<file path="src/rtl/ew_event_logger.sv">
// ew_event_logger: timestamps threat-FSM transitions and system_fault rising
// edges into a first-word-fall-through FIFO that the host drains over a
// valid/ready port. Records arriving while the FIFO is full are dropped and
// counted (saturating at 255).
//
// Ports:
//   clk          in   system clock, rising edge
//   reset        in   asynchronous active-low reset
//   fsm_state    in   threat FSM state (3 bits)
//   comm_channel in   active channel (2 bits)
//   system_fault in   fault flag
//   clear        in   synchronous flush of FIFO and drop counter
//   evt_ready    in   consumer accepts head record
//   evt_valid    out  head record valid (decoded from registered count)
//   evt_data     out  head record {ts, prev_state, new_state, channel, fault}
//   evt_count    out  records stored
//   log_full     out  evt_count == DEPTH (decoded from registered count)
//   drop_cnt     out  dropped records, saturating
module ew_event_logger #(
    parameter int unsigned DEPTH = 8,
    parameter int unsigned TS_W  = 16
) (
    input  logic                     clk,
    input  logic                     reset,
    input  logic [2:0]               fsm_state,
    input  logic [1:0]               comm_channel,
    input  logic                     system_fault,
    input  logic                     clear,
    input  logic                     evt_ready,
    output logic                     evt_valid,
    output logic [TS_W+8:0]          evt_data,
    output logic [$clog2(DEPTH):0]   evt_count,
    output logic                     log_full,
    output logic [7:0]               drop_cnt
);

    localparam int unsigned PTR_W = $clog2(DEPTH);
    localparam int unsigned CNT_W = PTR_W + 1;
    localparam int unsigned REC_W = TS_W + 9;

    logic [TS_W-1:0]  ts_q, ts_d;
    logic [2:0]       last_state_q, last_state_d;
    logic             last_fault_q, last_fault_d;
    logic [PTR_W-1:0] wr_ptr_q, wr_ptr_d;
    logic [PTR_W-1:0] rd_ptr_q, rd_ptr_d;
    logic [CNT_W-1:0] count_q, count_d;
    logic [7:0]       drop_q, drop_d;
    logic [REC_W-1:0] mem_q [DEPTH];

    logic             evt_fire;
    logic             pop;
    logic             push;
    logic             wr_en;
    logic [REC_W-1:0] rec;

    // Status decoded from the registered count only; no input-to-output path.
    assign evt_valid = (count_q != '0);
    assign log_full  = (count_q == CNT_W'(DEPTH));
    assign evt_count = count_q;
    assign drop_cnt  = drop_q;
    assign evt_data  = mem_q[rd_ptr_q];

    // Event detection, FIFO bookkeeping and drop accounting.
    always_comb begin
        ts_d         = ts_q + TS_W'(1);
        last_state_d = fsm_state;
        last_fault_d = system_fault;
        wr_ptr_d     = wr_ptr_q;
        rd_ptr_d     = rd_ptr_q;
        count_d      = count_q;
        drop_d       = drop_q;
        wr_en        = 1'b0;

        // A state change and a fault edge in the same cycle share one record.
        evt_fire = (fsm_state != last_state_q) || (system_fault && !last_fault_q);
        pop      = evt_valid && evt_ready;
        // A full FIFO still accepts a push when the head leaves this cycle.
        push     = evt_fire && (!log_full || pop);
        rec      = {ts_q, last_state_q, fsm_state, comm_channel, system_fault};

        if (clear) begin
            wr_ptr_d = '0;
            rd_ptr_d = '0;
            count_d  = '0;
            drop_d   = '0;
        end else begin
            if (push) begin
                wr_en    = 1'b1;
                wr_ptr_d = wr_ptr_q + PTR_W'(1);
            end
            if (pop) begin
                rd_ptr_d = rd_ptr_q + PTR_W'(1);
            end
            count_d = count_q + CNT_W'(push) - CNT_W'(pop);
            if (evt_fire && !push && (drop_q != 8'hFF)) begin
                drop_d = drop_q + 8'd1;
            end
        end
    end

    // Control and tracking state.
    always_ff @(posedge clk or negedge reset) begin
        if (!reset) begin
            ts_q         <= '0;
            last_state_q <= '0;
            last_fault_q <= 1'b0;
            wr_ptr_q     <= '0;
            rd_ptr_q     <= '0;
            count_q      <= '0;
            drop_q       <= '0;
        end else begin
            ts_q         <= ts_d;
            last_state_q <= last_state_d;
            last_fault_q <= last_fault_d;
            wr_ptr_q     <= wr_ptr_d;
            rd_ptr_q     <= rd_ptr_d;
            count_q      <= count_d;
            drop_q       <= drop_d;
        end
    end

    // Record storage; contents are meaningless until counted, so no reset.
    always_ff @(posedge clk) begin
        if (wr_en) begin
            mem_q[wr_ptr_q] <= rec;
        end
    end

endmodule

</file>
<file path="config.mk">
export PLATFORM = ihp-sg13g2
export DESIGN_NAME = ew_event_logger
export DESIGN_NICKNAME = d
export VERILOG_FILES = /design/src/rtl/ew_event_logger.sv
export SDC_FILE = /design/constraint.sdc
export NUM_CORES = 1
export LEC_CHECK = 0
export BUFFER_PORTS_ARGS = -buffer_cell sg13g2_buf_2
export CAP_MARGIN = 20
export CORE_ASPECT_RATIO = 0.9
export CORE_MARGIN = 20
export CORE_UTILIZATION = 55
export CTS_CLUSTER_SIZE = 5
export DETAILED_ROUTE_END_ITERATION = 16
export PLACE_DENSITY = 0.75
export SLEW_MARGIN = 40
export SYNTH_ARGS = -nofsm -noshare
export SYNTH_HDL_FRONTEND = slang
export SYNTH_SLANG_ARGS = --single-unit
</file>
<file path="constraint.sdc">
create_clock -name clk -period 1.6 [get_ports clk]
set_input_delay 0.32 -clock clk [delete_from_list [all_inputs] [get_ports clk]]
set_output_delay 0.32 -clock clk [all_outputs]
set_load 0.02 [all_outputs]
</file>
==> flow_summary.yaml, run 1 <==
setup_path:
  rrSetupSlack_ps: 80
  reg2reg_depth: 8
  start_kind: "flop"
  critical_path_class: "flop to primary output"
  worst-path-max-fanout: 7
  arrival_ps: 1220
  r2r_start: "last_state_q[2]$_DFF_PN0_"
  critical_path.startpoint: "rd_ptr_q[0]$_DFFE_PN0P_"
  reg2reg_to: "mem_q[4][0]$_DFFE_PP_"
  end_kind: "primary output"
  crit_end: "evt_data[18]"
  worstPathRequired_ps: 1280
synth:
  synth_area_leaders: "dfrbpq_1 (58%), mux2_1 (21%), mux4_1 (9.5%)"
  synth_top_area_frac: 0.579
  ys_seq_elements: 238
  ys_types: 29
  synth.most_common_cell: "dfrbpq_1"
  avgSynthCellArea_um2: 28.2
  syn_inst: 715
  synthTopCellsByCount: "dfrbpq_1 (238), mux2_1 (229), mux4_1 (50)"
  ys_warn_count: 1
  synth_top_area_cell: "dfrbpq_1"
  synthFlopType: "dfrbpq_1"
  yosysSeqAreaShare: 0.579
  post_synth_instance_area_um2: 20100
pwr:
  power_frac_seq: 0.517
  cell_internal_pwr_mw: 15.9
  power_density_nw_per_um2: 766
  p_leak_nw: 888
  swShare: 0.167
  p_clk_frac: 0.353
  combPwrFrac: 0.130
  ir_worst_vdd_mv: 13.1
  p_sw_mw: 3.19
timing:
  drv_slew: 0
  final_hold_viol_count: 0
  setup_viol: 0
  finalClockSkew_ps: 6.19
  drv_fanout: 0
  rsz0062_at_grt: "yes"
  slew_headroom: 0.889
  timing.final.ws_setup_ps: 56.2
  layout_min_cycle_time_ps: 1540
  fmax_mhz: 648
  fin_crit_sh: 0.965
  worst_pin_slew_ps: 278
clocking:
  cts_tree: "done"
  cts.clk_slew.worst_paths_ps: 20
  worstSkewPairLatency_ps: 310
  cts.sinks: 238
  htree_levels: 3
  cts_root_buffer: "buf_8"
  cts_buffers: 57
  clockBufferDepth: 3
  postCtsHoldBufs: 0
die:
  rows: 47
  die_y_um: 222
  core-area_um2: 35700
  initial_core_util: 0.564
  die_area_um2: 53600
  ioPinCount: 49
  tap_cells: 0
  die_x_um: 242
placement:
  dp_slack_ps: -141
  gp_congestion: 0.498
  dp.cells: 1000
  dp_hpwl_um: 22200
  port_buffers: 48
cells_and_area:
  drive_gt1_frac: 0.161
  fillers: 1454
  post-route-util: 0.696
  regArea_um2: 11700
  fin_nets: 1071
  n_antenna_cell: 0
  fin_cells: 1060
  multi_input_area_um2: 7360
  syn2layout_area_growth_pct: 23.5
detailed_routing:
  dr.pass1.iters: 4
  via_per_inst: 5.76
  final_antenna_net_count: 0
  wl_per_cell_um: 29.6
  wirelength_um: 31400
  metal3_length_um: 14800
  drc_errors: 0
  drt-metal2-wl_um: 16500
  vias: 6101
  drtIter0Drc: 207
  wl_metal4_um: 63
global_route:
  overflow: 0
  grt.total_usage: 0.0801
  grt_pass1_vias: 7046
  grt_start_max_net_pins: 9
  grt_pass1_wl_um: 49600
  antenna_found_initial: 0
status:
  status: "finished clean"
job:
  maxCapViolCount: 0
hold_path:
  hold_class: "input port to flop"
-- stage by stage --
stage / hold WS (ps) / instance area (um^2) / total power, mW / TNS (ps)
floorplan: 293 / 21600 / 11.7 / 0
global placement: 268 / 22300 / 12.2 / -10390
detailed placement: 274 / 22300 / 12.3 / -13880
CTS: 158 / 24800 / 19.1 / 0
global route: 152 / 24900 / 19.6 / -80.4
finish: 182 / 24900 / 19.0 / 0
-- power by group through the flow --
| stage | clock [mW] | combinational [mW] | sequential, mW |
|---|---|---|---|
| after global placement | 0 | 2.34 | 9.90 |
| final | 6.72 | 2.47 | 9.86 |
| after detailed placement | 0 | 2.37 | 9.92 |
| after CTS | 6.78 | 2.43 | 9.86 |
| after global routing | 7.02 | 2.64 | 9.94 |
| after floorplan | 0 | 1.94 | 9.77 |
-- timing repair --
item                       4_1_cts  5_1_grt
setup endpoints to repair       22      102
cloned                           0        0
resized for setup               17       13
setup buffers                    2        0
-- how the worst min path moves through the flow --
stage,depth (start not counted),endpoint,slack [ps],start
after detailed placement,1,ts_q[15]$_DFF_PN0_,270,ts_q[15]$_DFF_PN0_
after floorplan,2,ts_q[6]$_DFF_PN0_,290,ts_q[4]$_DFF_PN0_
after global placement,1,ts_q[15]$_DFF_PN0_,270,ts_q[15]$_DFF_PN0_
after CTS,2,last_state_q[1]$_DFF_PN0_,160,fsm_state[1]
final,2,last_state_q[1]$_DFF_PN0_,180,fsm_state[1]
after global routing,2,last_state_q[1]$_DFF_PN0_,150,fsm_state[1]
-- logic make-up after synthesis --
| group | count (synthesis) | synth area share |
|---|---|---|
| multiplexers | 279 | 0.301 |
| flip-flops | 238 | 0.579 |
| XOR/XNOR | 32 | 0.0231 |
| buffers and inverters | 82 | 0.0566 |
| AO/OA/AOI/OAI | 3 | 0.00135 |
| AND/OR/NAND/NOR | 80 | 0.0391 |
| other | 1 | 0.000360 |
-- critical path: stages, from the launching register on --
cell and delay (ps):
dfrbpq_2 200, buf_8 110, buf_8 110, mux4_1 250
mux2_1 140, buf_2 110
-- layer usage --
layer | global-route usage | part of all wire
Metal3 | 0.138 | 0.47
Metal2 | 0.188 | 0.53
Metal4 | 0 | 0.0020
Metal5 | 0 | 0
-- state kept, by name (all words and copies together), names as in the netlist --
name	cells
evt_count	4
wr_ptr_q	3
mem_q	200
last_state_q	3
drop_cnt	8
ts_q	16
last_fault_q	1
rd_ptr_q	3
-- cells in the final DEF (no fill, tap or decap) --
| master | instances |
|---|---|
| inv_1 | 8 |
| nand2b_1 | 6 |
| nor4_2 | 5 |
| nor2_1 | 18 |
| buf_16 | 51 |
| buf_4 | 13 |
| and4_1 | 4 |
| nand3_1 | 7 |
| buf_1 | 61 |
| mux4_1 | 50 |
| and3_1 | 2 |
| nand2b_2 | 1 |
| dfrbpq_1 | 235 |
| o21ai_1 | 2 |
| mux2_1 | 227 |
| nand4_1 | 4 |
| nor3_1 | 6 |
| nand2_1 | 11 |
| inv_2 | 1 |
| nor2b_1 | 4 |
| buf_8 | 38 |
| xnor2_1 | 21 |
| nand3b_1 | 1 |
| a21oi_1 | 1 |
| xor2_1 | 11 |
| tiehi | 200 |
| dfrbpq_2 | 3 |
| mux2_2 | 2 |
| buf_2 | 56 |
| and2_1 | 1 |
| nor3_2 | 1 |
| or2_1 | 1 |
| nor4_1 | 8 |
-- area by class of cell --
class / count / area share
Inverter: 8 / 0.00175
Clock inverter: 1 / 0.000292
Clock buffer: 57 / 0.0961
Tie cell: 200 / 0.0584
Timing Repair Buffer: 162 / 0.0788
Multi-Input combinational cell: 394 / 0.296
Sequential cell: 238 / 0.469
(Power assumes the default switching activity.)
==> run 2, diff against run 1 <==
Settings changed: ABC_AREA from default to 1, PLACE_DENSITY 0.75 to 0.76.
==> flow_summary.yaml, run 2 <==
status:
  status: "complete, but fails checks"
  violations: "negative setup slack"
timing:
  final_hold_viol_count: 0
  fmax_mhz: 594
  drv_fanout: 0
  setup_viol: 19
  slew_headroom: 0.887
  worst_pin_slew_ps: 283
  drv_slew: 0
  timing.final.ws_setup_ps: -84.7
  rsz0062_at_grt: "yes"
  layout_min_cycle_time_ps: 1680
  tns_ps: -866
  fin_crit_sh: 1.05
  finalClockSkew_ps: 7.76
hold_path:
  min_to: "last_fault_q$_DFF_PN0_"
  hold_path_depth: 1
  min_from: "system_fault"
  hold_class: "input port to flop"
die:
  die_x_um: 238
  die_y_um: 218
  ioPinCount: 49
  core-area_um2: 34300
  rows: 46
  initial_core_util: 0.565
  tap_cells: 0
  die_area_um2: 51900
cells_and_area:
  post-route-util: 0.759
  drive_gt1_frac: 0.165
  largest-register: "mem_q"
  final_common_cell: "dfrbpq_1"
  fin_cells: 1537
  fin_nets: 1548
  largest_reg_flops: 200
  final_cell_mix: "dfrbpq_1 (234), nand2_1 (230), o21ai_1 (223)"
  n_antenna_cell: 0
  syn2layout_area_growth_pct: 34.3
  stdcell_area_um2: 26000
global_route:
  grt_pass1_vias: 9217
  grt_pass1_wl_um: 62400
  overflow: 0
  grt_start_max_net_pins: 9
  antenna_found_initial: 0
  grt.total_usage: 0.101
synth:
  synth_top_area_cell: "dfrbpq_1"
  synthFlopType: "dfrbpq_1"
  syn_inst: 1109
  synth.most_common_cell: "dfrbpq_1"
  ys_warn_count: 1
  avgSynthCellArea_um2: 17.5
  post_synth_instance_area_um2: 19400
  synth_area_leaders: "dfrbpq_1 (60%), o21ai_1 (10%), nand2_1 (8.8%)"
  ys_seq_elements: 238
  synth_top_area_frac: 0.602
  yosysSeqAreaShare: 0.602
  synthTopCellsByCount: "dfrbpq_1 (238), nand2_1 (234), o21ai_1 (223)"
  ys_types: 27
setup_path:
  arrival_ps: 1360
  start_kind: "flop"
  reg2reg_to: "mem_q[4][8]$_DFFE_PP_"
  worstPathRequired_ps: 1280
  end_kind: "primary output"
  rrSetupSlack_ps: 30
  r2r_start: "last_state_q[2]$_DFF_PN0_"
  worst-path-max-fanout: 8
  reg2reg_depth: 14
  critical_path_class: "flop to primary output"
detailed_routing:
  via_per_inst: 6.08
  final_antenna_net_count: 0
  wl_per_cell_um: 27.4
  drc_errors: 0
  wirelength_um: 42100
  vias: 9349
  drtIter0Drc: 518
  dr.pass1.iters: 5
pwr:
  ir_worst_vdd_mv: 18.8
  power_density_nw_per_um2: 795
  p_leak_nw: 758
clocking:
  worstSkewPairLatency_ps: 310
  cts_tree: "done"
  htree_levels: 3
  cts_root_buffer: "buf_8"
  cts_buffers: 57
  cts.sinks: 238
  cts.clk_slew.worst_paths_ps: 20
  clockBufferDepth: 3
  postCtsHoldBufs: 0
placement:
  port_buffers: 48
  gp_congestion: 0.488
  dp.cells: 1448
  dp_hpwl_um: 28200
  place_area_um2: 22500
job:
  maxCapViolCount: 0
run 2: cell count changes after synthesis, sizes merged, moves of 43 or more:
cell,change
a221oi,+43
inv,+47
mux2,-213
mux4,-50
nand2,+224
o21ai,+221
run 2: metrics by stage:
stage                     power [mW]  worst slack (ps)  hold slack, ps
after detailed placement        13.3              -331             277
final                           20.7             -84.7             119
after floorplan                 12.2              14.8             260
after global routing            21.3              -202            76.8
after CTS                       20.4             -89.9            91.4
after global placement          13.2             -64.8             274
run 2: worst max path at each step:
stage | from | endpoint | slack, ps | depth (start not counted)
2_1_floorplan | evt_count[2]$_DFF_PN0_ | mem_q[6][16]$_DFFE_PP_ | 10 | 11
3_3_place_gp | fsm_state[2] | mem_q[7][16]$_DFFE_PP_ | -60 | 12
3_5_place_dp | fsm_state[2] | mem_q[4][7]$_DFFE_PP_ | -330 | 15
4_1_cts | rd_ptr_q[0]$_DFFE_PN0P_ | evt_data[0] | -90 | 6
5_1_grt | rd_ptr_q[0]$_DFFE_PN0P_ | evt_data[21] | -200 | 8
6_report | rd_ptr_q[2]$_DFFE_PN0P_ | evt_data[19] | -80 | 5
run 2: cell families after synthesis:
| group | Yosys count | synth area share |
|---|---|---|
| and+or+nand+nor | 377 | 0.155 |
| other | 1 | 0.000375 |
| buffers and inverters | 136 | 0.0483 |
| muxes | 16 | 0.0150 |
| xor gates and xnor gates | 14 | 0.0105 |
| DFF | 238 | 0.602 |
| AOI/OAI and AO/OA | 327 | 0.169 |
run 2: worst max-delay path: stages, from the launching register on:
cell      delay (ps)
dfrbpq_1         190
buf_2            170
buf_1            270
a21oi_1          110
a22oi_1          170
buf_2            150
run 2: what timing repair did:
item / CTS / global route
resized for setup: 85 / 32
endpoints found under the hold margin: 0 / 0
endpoints found under the setup margin: 30 / 128
pin swaps: 27 / 35
setup buffers: 12 / 21
run 2: cell type report:
cell class                 count  area (um^2)
clock buffer                  57         2390
multi-input combinational    734         6850
tie                          200         1450
inverter                      55          328
sequential                   238        11700
clock inverter                 1         7.26
timing repair buffer         252         3330
fill                        1297         8280
run 2: where the power goes:
part | internal (mW) | switching (mW)
combinational | 1.68 | 1.89
clock | 4.74 | 2.03
sequential | 9.84 | 0.491
total | 16.3 | 4.42
run 2: routing by layer:
metal | track usage | up-vias | routed length [um] | part of all wire
Metal2 | 0.255 | 4345 | 22500 | 0.53
Metal1 | - | 4653 | - | -
Metal4 | 0.00118 | 8 | 2150 | 0.051
Metal5 | 0 | - | 26 | 0.00062
Metal3 | 0.159 | 343 | 17400 | 0.41
==> run 3, diff against run 2 <==
Settings changed: CORE_MARGIN 20 to default.
Clock period 1.6 ns to 2 ns, I/O delays scaled along.
==> flow_summary.yaml, run 3 (synthesized netlist as in run 2, its figures left out) <==
status:
  status: "finished clean"
pwr:
  p_leak_nw: 791
  p_sw_mw: 3.33
  ir_worst_vdd_mv: 9.45
  swShare: 0.209
  combPwrFrac: 0.144
  total_power_mw: 16.0
  power_density_nw_per_um2: 653
  power_frac_seq: 0.518
  p_clk_frac: 0.338
  cell_internal_pwr_mw: 12.6
die:
  ioPinCount: 49
  tap_cells: 0
  rows: 46
  initial_core_util: 0.565
  die_area_um2: 49600
  die_x_um: 233
  core-area_um2: 34300
  die_y_um: 213
cells_and_area:
  n_antenna_cell: 0
  fin_cells: 1484
  fin_nets: 1495
  final_cell_mix: "dfrbpq_1 (237), nand2_1 (233), o21ai_1 (223)"
  largest_reg_flops: 200
  fillers: 1530
  largest-register: "mem_q"
  drive_gt1_frac: 0.121
  final_common_cell: "dfrbpq_1"
  syn2layout_area_growth_pct: 26.3
  multi_input_area_um2: 6780
  regArea_um2: 11700
timing:
  finalClockSkew_ps: 6.76
  layout_min_cycle_time_ps: 1890
  rsz0062_at_grt: "no"
  worst_pin_slew_ps: 295
  drv_slew: 0
  final_hold_viol_count: 0
  tns_ps: 0
  fin_crit_sh: 0.943
  slew_headroom: 0.882
  fmax_mhz: 530
  setup_viol: 0
  drv_fanout: 0
setup_path:
  worstPathRequired_ps: 1600
  arrival_ps: 1490
  start_kind: "flop"
  r2r_start: "evt_count[2]$_DFF_PN0_"
  critical_path.startpoint: "rd_ptr_q[1]$_DFFE_PN0P_"
  worst-path-max-fanout: 8
  end_kind: "primary output"
  critical_path_class: "flop to primary output"
  reg2reg_depth: 10
global_route:
  grt_pass1_vias: 8810
  overflow: 0
  grt_pass1_wl_um: 58300
  grt_start_max_net_pins: 9
  grt.total_usage: 0.0985
  antenna_found_initial: 0
detailed_routing:
  wirelength_um: 37400
  drc_errors: 0
  vias: 8772
  dr.pass1.iters: 5
  drtIter0Drc: 586
  final_antenna_net_count: 0
  wl_per_cell_um: 25.2
  via_per_inst: 5.91
clocking:
  postCtsHoldBufs: 0
  htree_levels: 3
  cts_setup_buffers: 0
  cts.clk_slew.worst_paths_ps: 20
  cts_tree: "done"
  cts_root_buffer: "buf_8"
  clockBufferDepth: 3
  cts_resized: 8
  cts_buffers: 57
  cts.sinks: 238
  worstSkewPairLatency_ps: 320
placement:
  gp_congestion: 0.455
  dp.cells: 1426
  port_buffers: 48
  dp_hpwl_um: 26800
hold_path:
  hold_class: "input port to flop"
  hold_path_depth: 1
  min_from: "system_fault"
job:
  maxCapViolCount: 0
==> run 3: power groups by stage <==
stage | clock [mW] | sequential (mW) | combinational, mW
after floorplan | 0 | 8.19 | 1.54
after global placement | 0 | 8.28 | 2.19
after detailed placement | 0 | 8.31 | 2.25
after CTS | 5.42 | 8.27 | 2.29
after global routing | 5.61 | 8.36 | 2.56
final | 5.40 | 8.27 | 2.30
==> run 3: path summary, 6_finish.rpt <==
check | slack [ps] | to
max in group asynchronous | 1300 | last_state_q[1]$_DFF_PN0_
min reg2reg | 280 | ts_q[12]$_DFF_PN0_
min in group asynchronous | 340 | drop_cnt[6]$_DFFE_PN0P_
min | 190 | last_fault_q$_DFF_PN0_
max reg2reg | 330 | mem_q[3][12]$_DFFE_PP_
max | 110 | evt_data[24]
==> run 3: cell type report <==
type	instances	share of cell area
Sequential cell	238	0.477
Timing Repair Buffer	199	0.0755
Clock inverter	1	0.000297
Inverter	55	0.0133
Multi-Input combinational cell	734	0.277
Tie cell	200	0.0593
Clock buffer	57	0.0977
==> run 3: layer usage <==
layer | track usage | vias up | wire length, um
Metal5 | 0 | - | 4
Metal4 | 0.00445 | 2 | 1410
Metal3 | 0.156 | 231 | 16100
Metal2 | 0.244 | 4000 | 19800
Metal1 | - | 4539 | -
==> run 3: worst max-delay path, stage by stage, from the launching register on <==
cell and delay [ps]:
dfrbpq_1 200, inv_1 120, buf_4 170, buf_2 130, buf_2 140, nand2_1 90
a21o_1 120, o21ai_1 70, buf_2 140
==> run 3: metrics by stage <==
step                      instance area, um^2   util  hold slack (ps)  setup slack (ps)
after floorplan                         20800      -              260               415
after global placement                  22000  0.642              274               165
after detailed placement                22000  0.642              274               150
after CTS                               24400  0.712              170              4.78
after global routing                    24500  0.713              157              3.70
final                                   24500  0.713              189               114
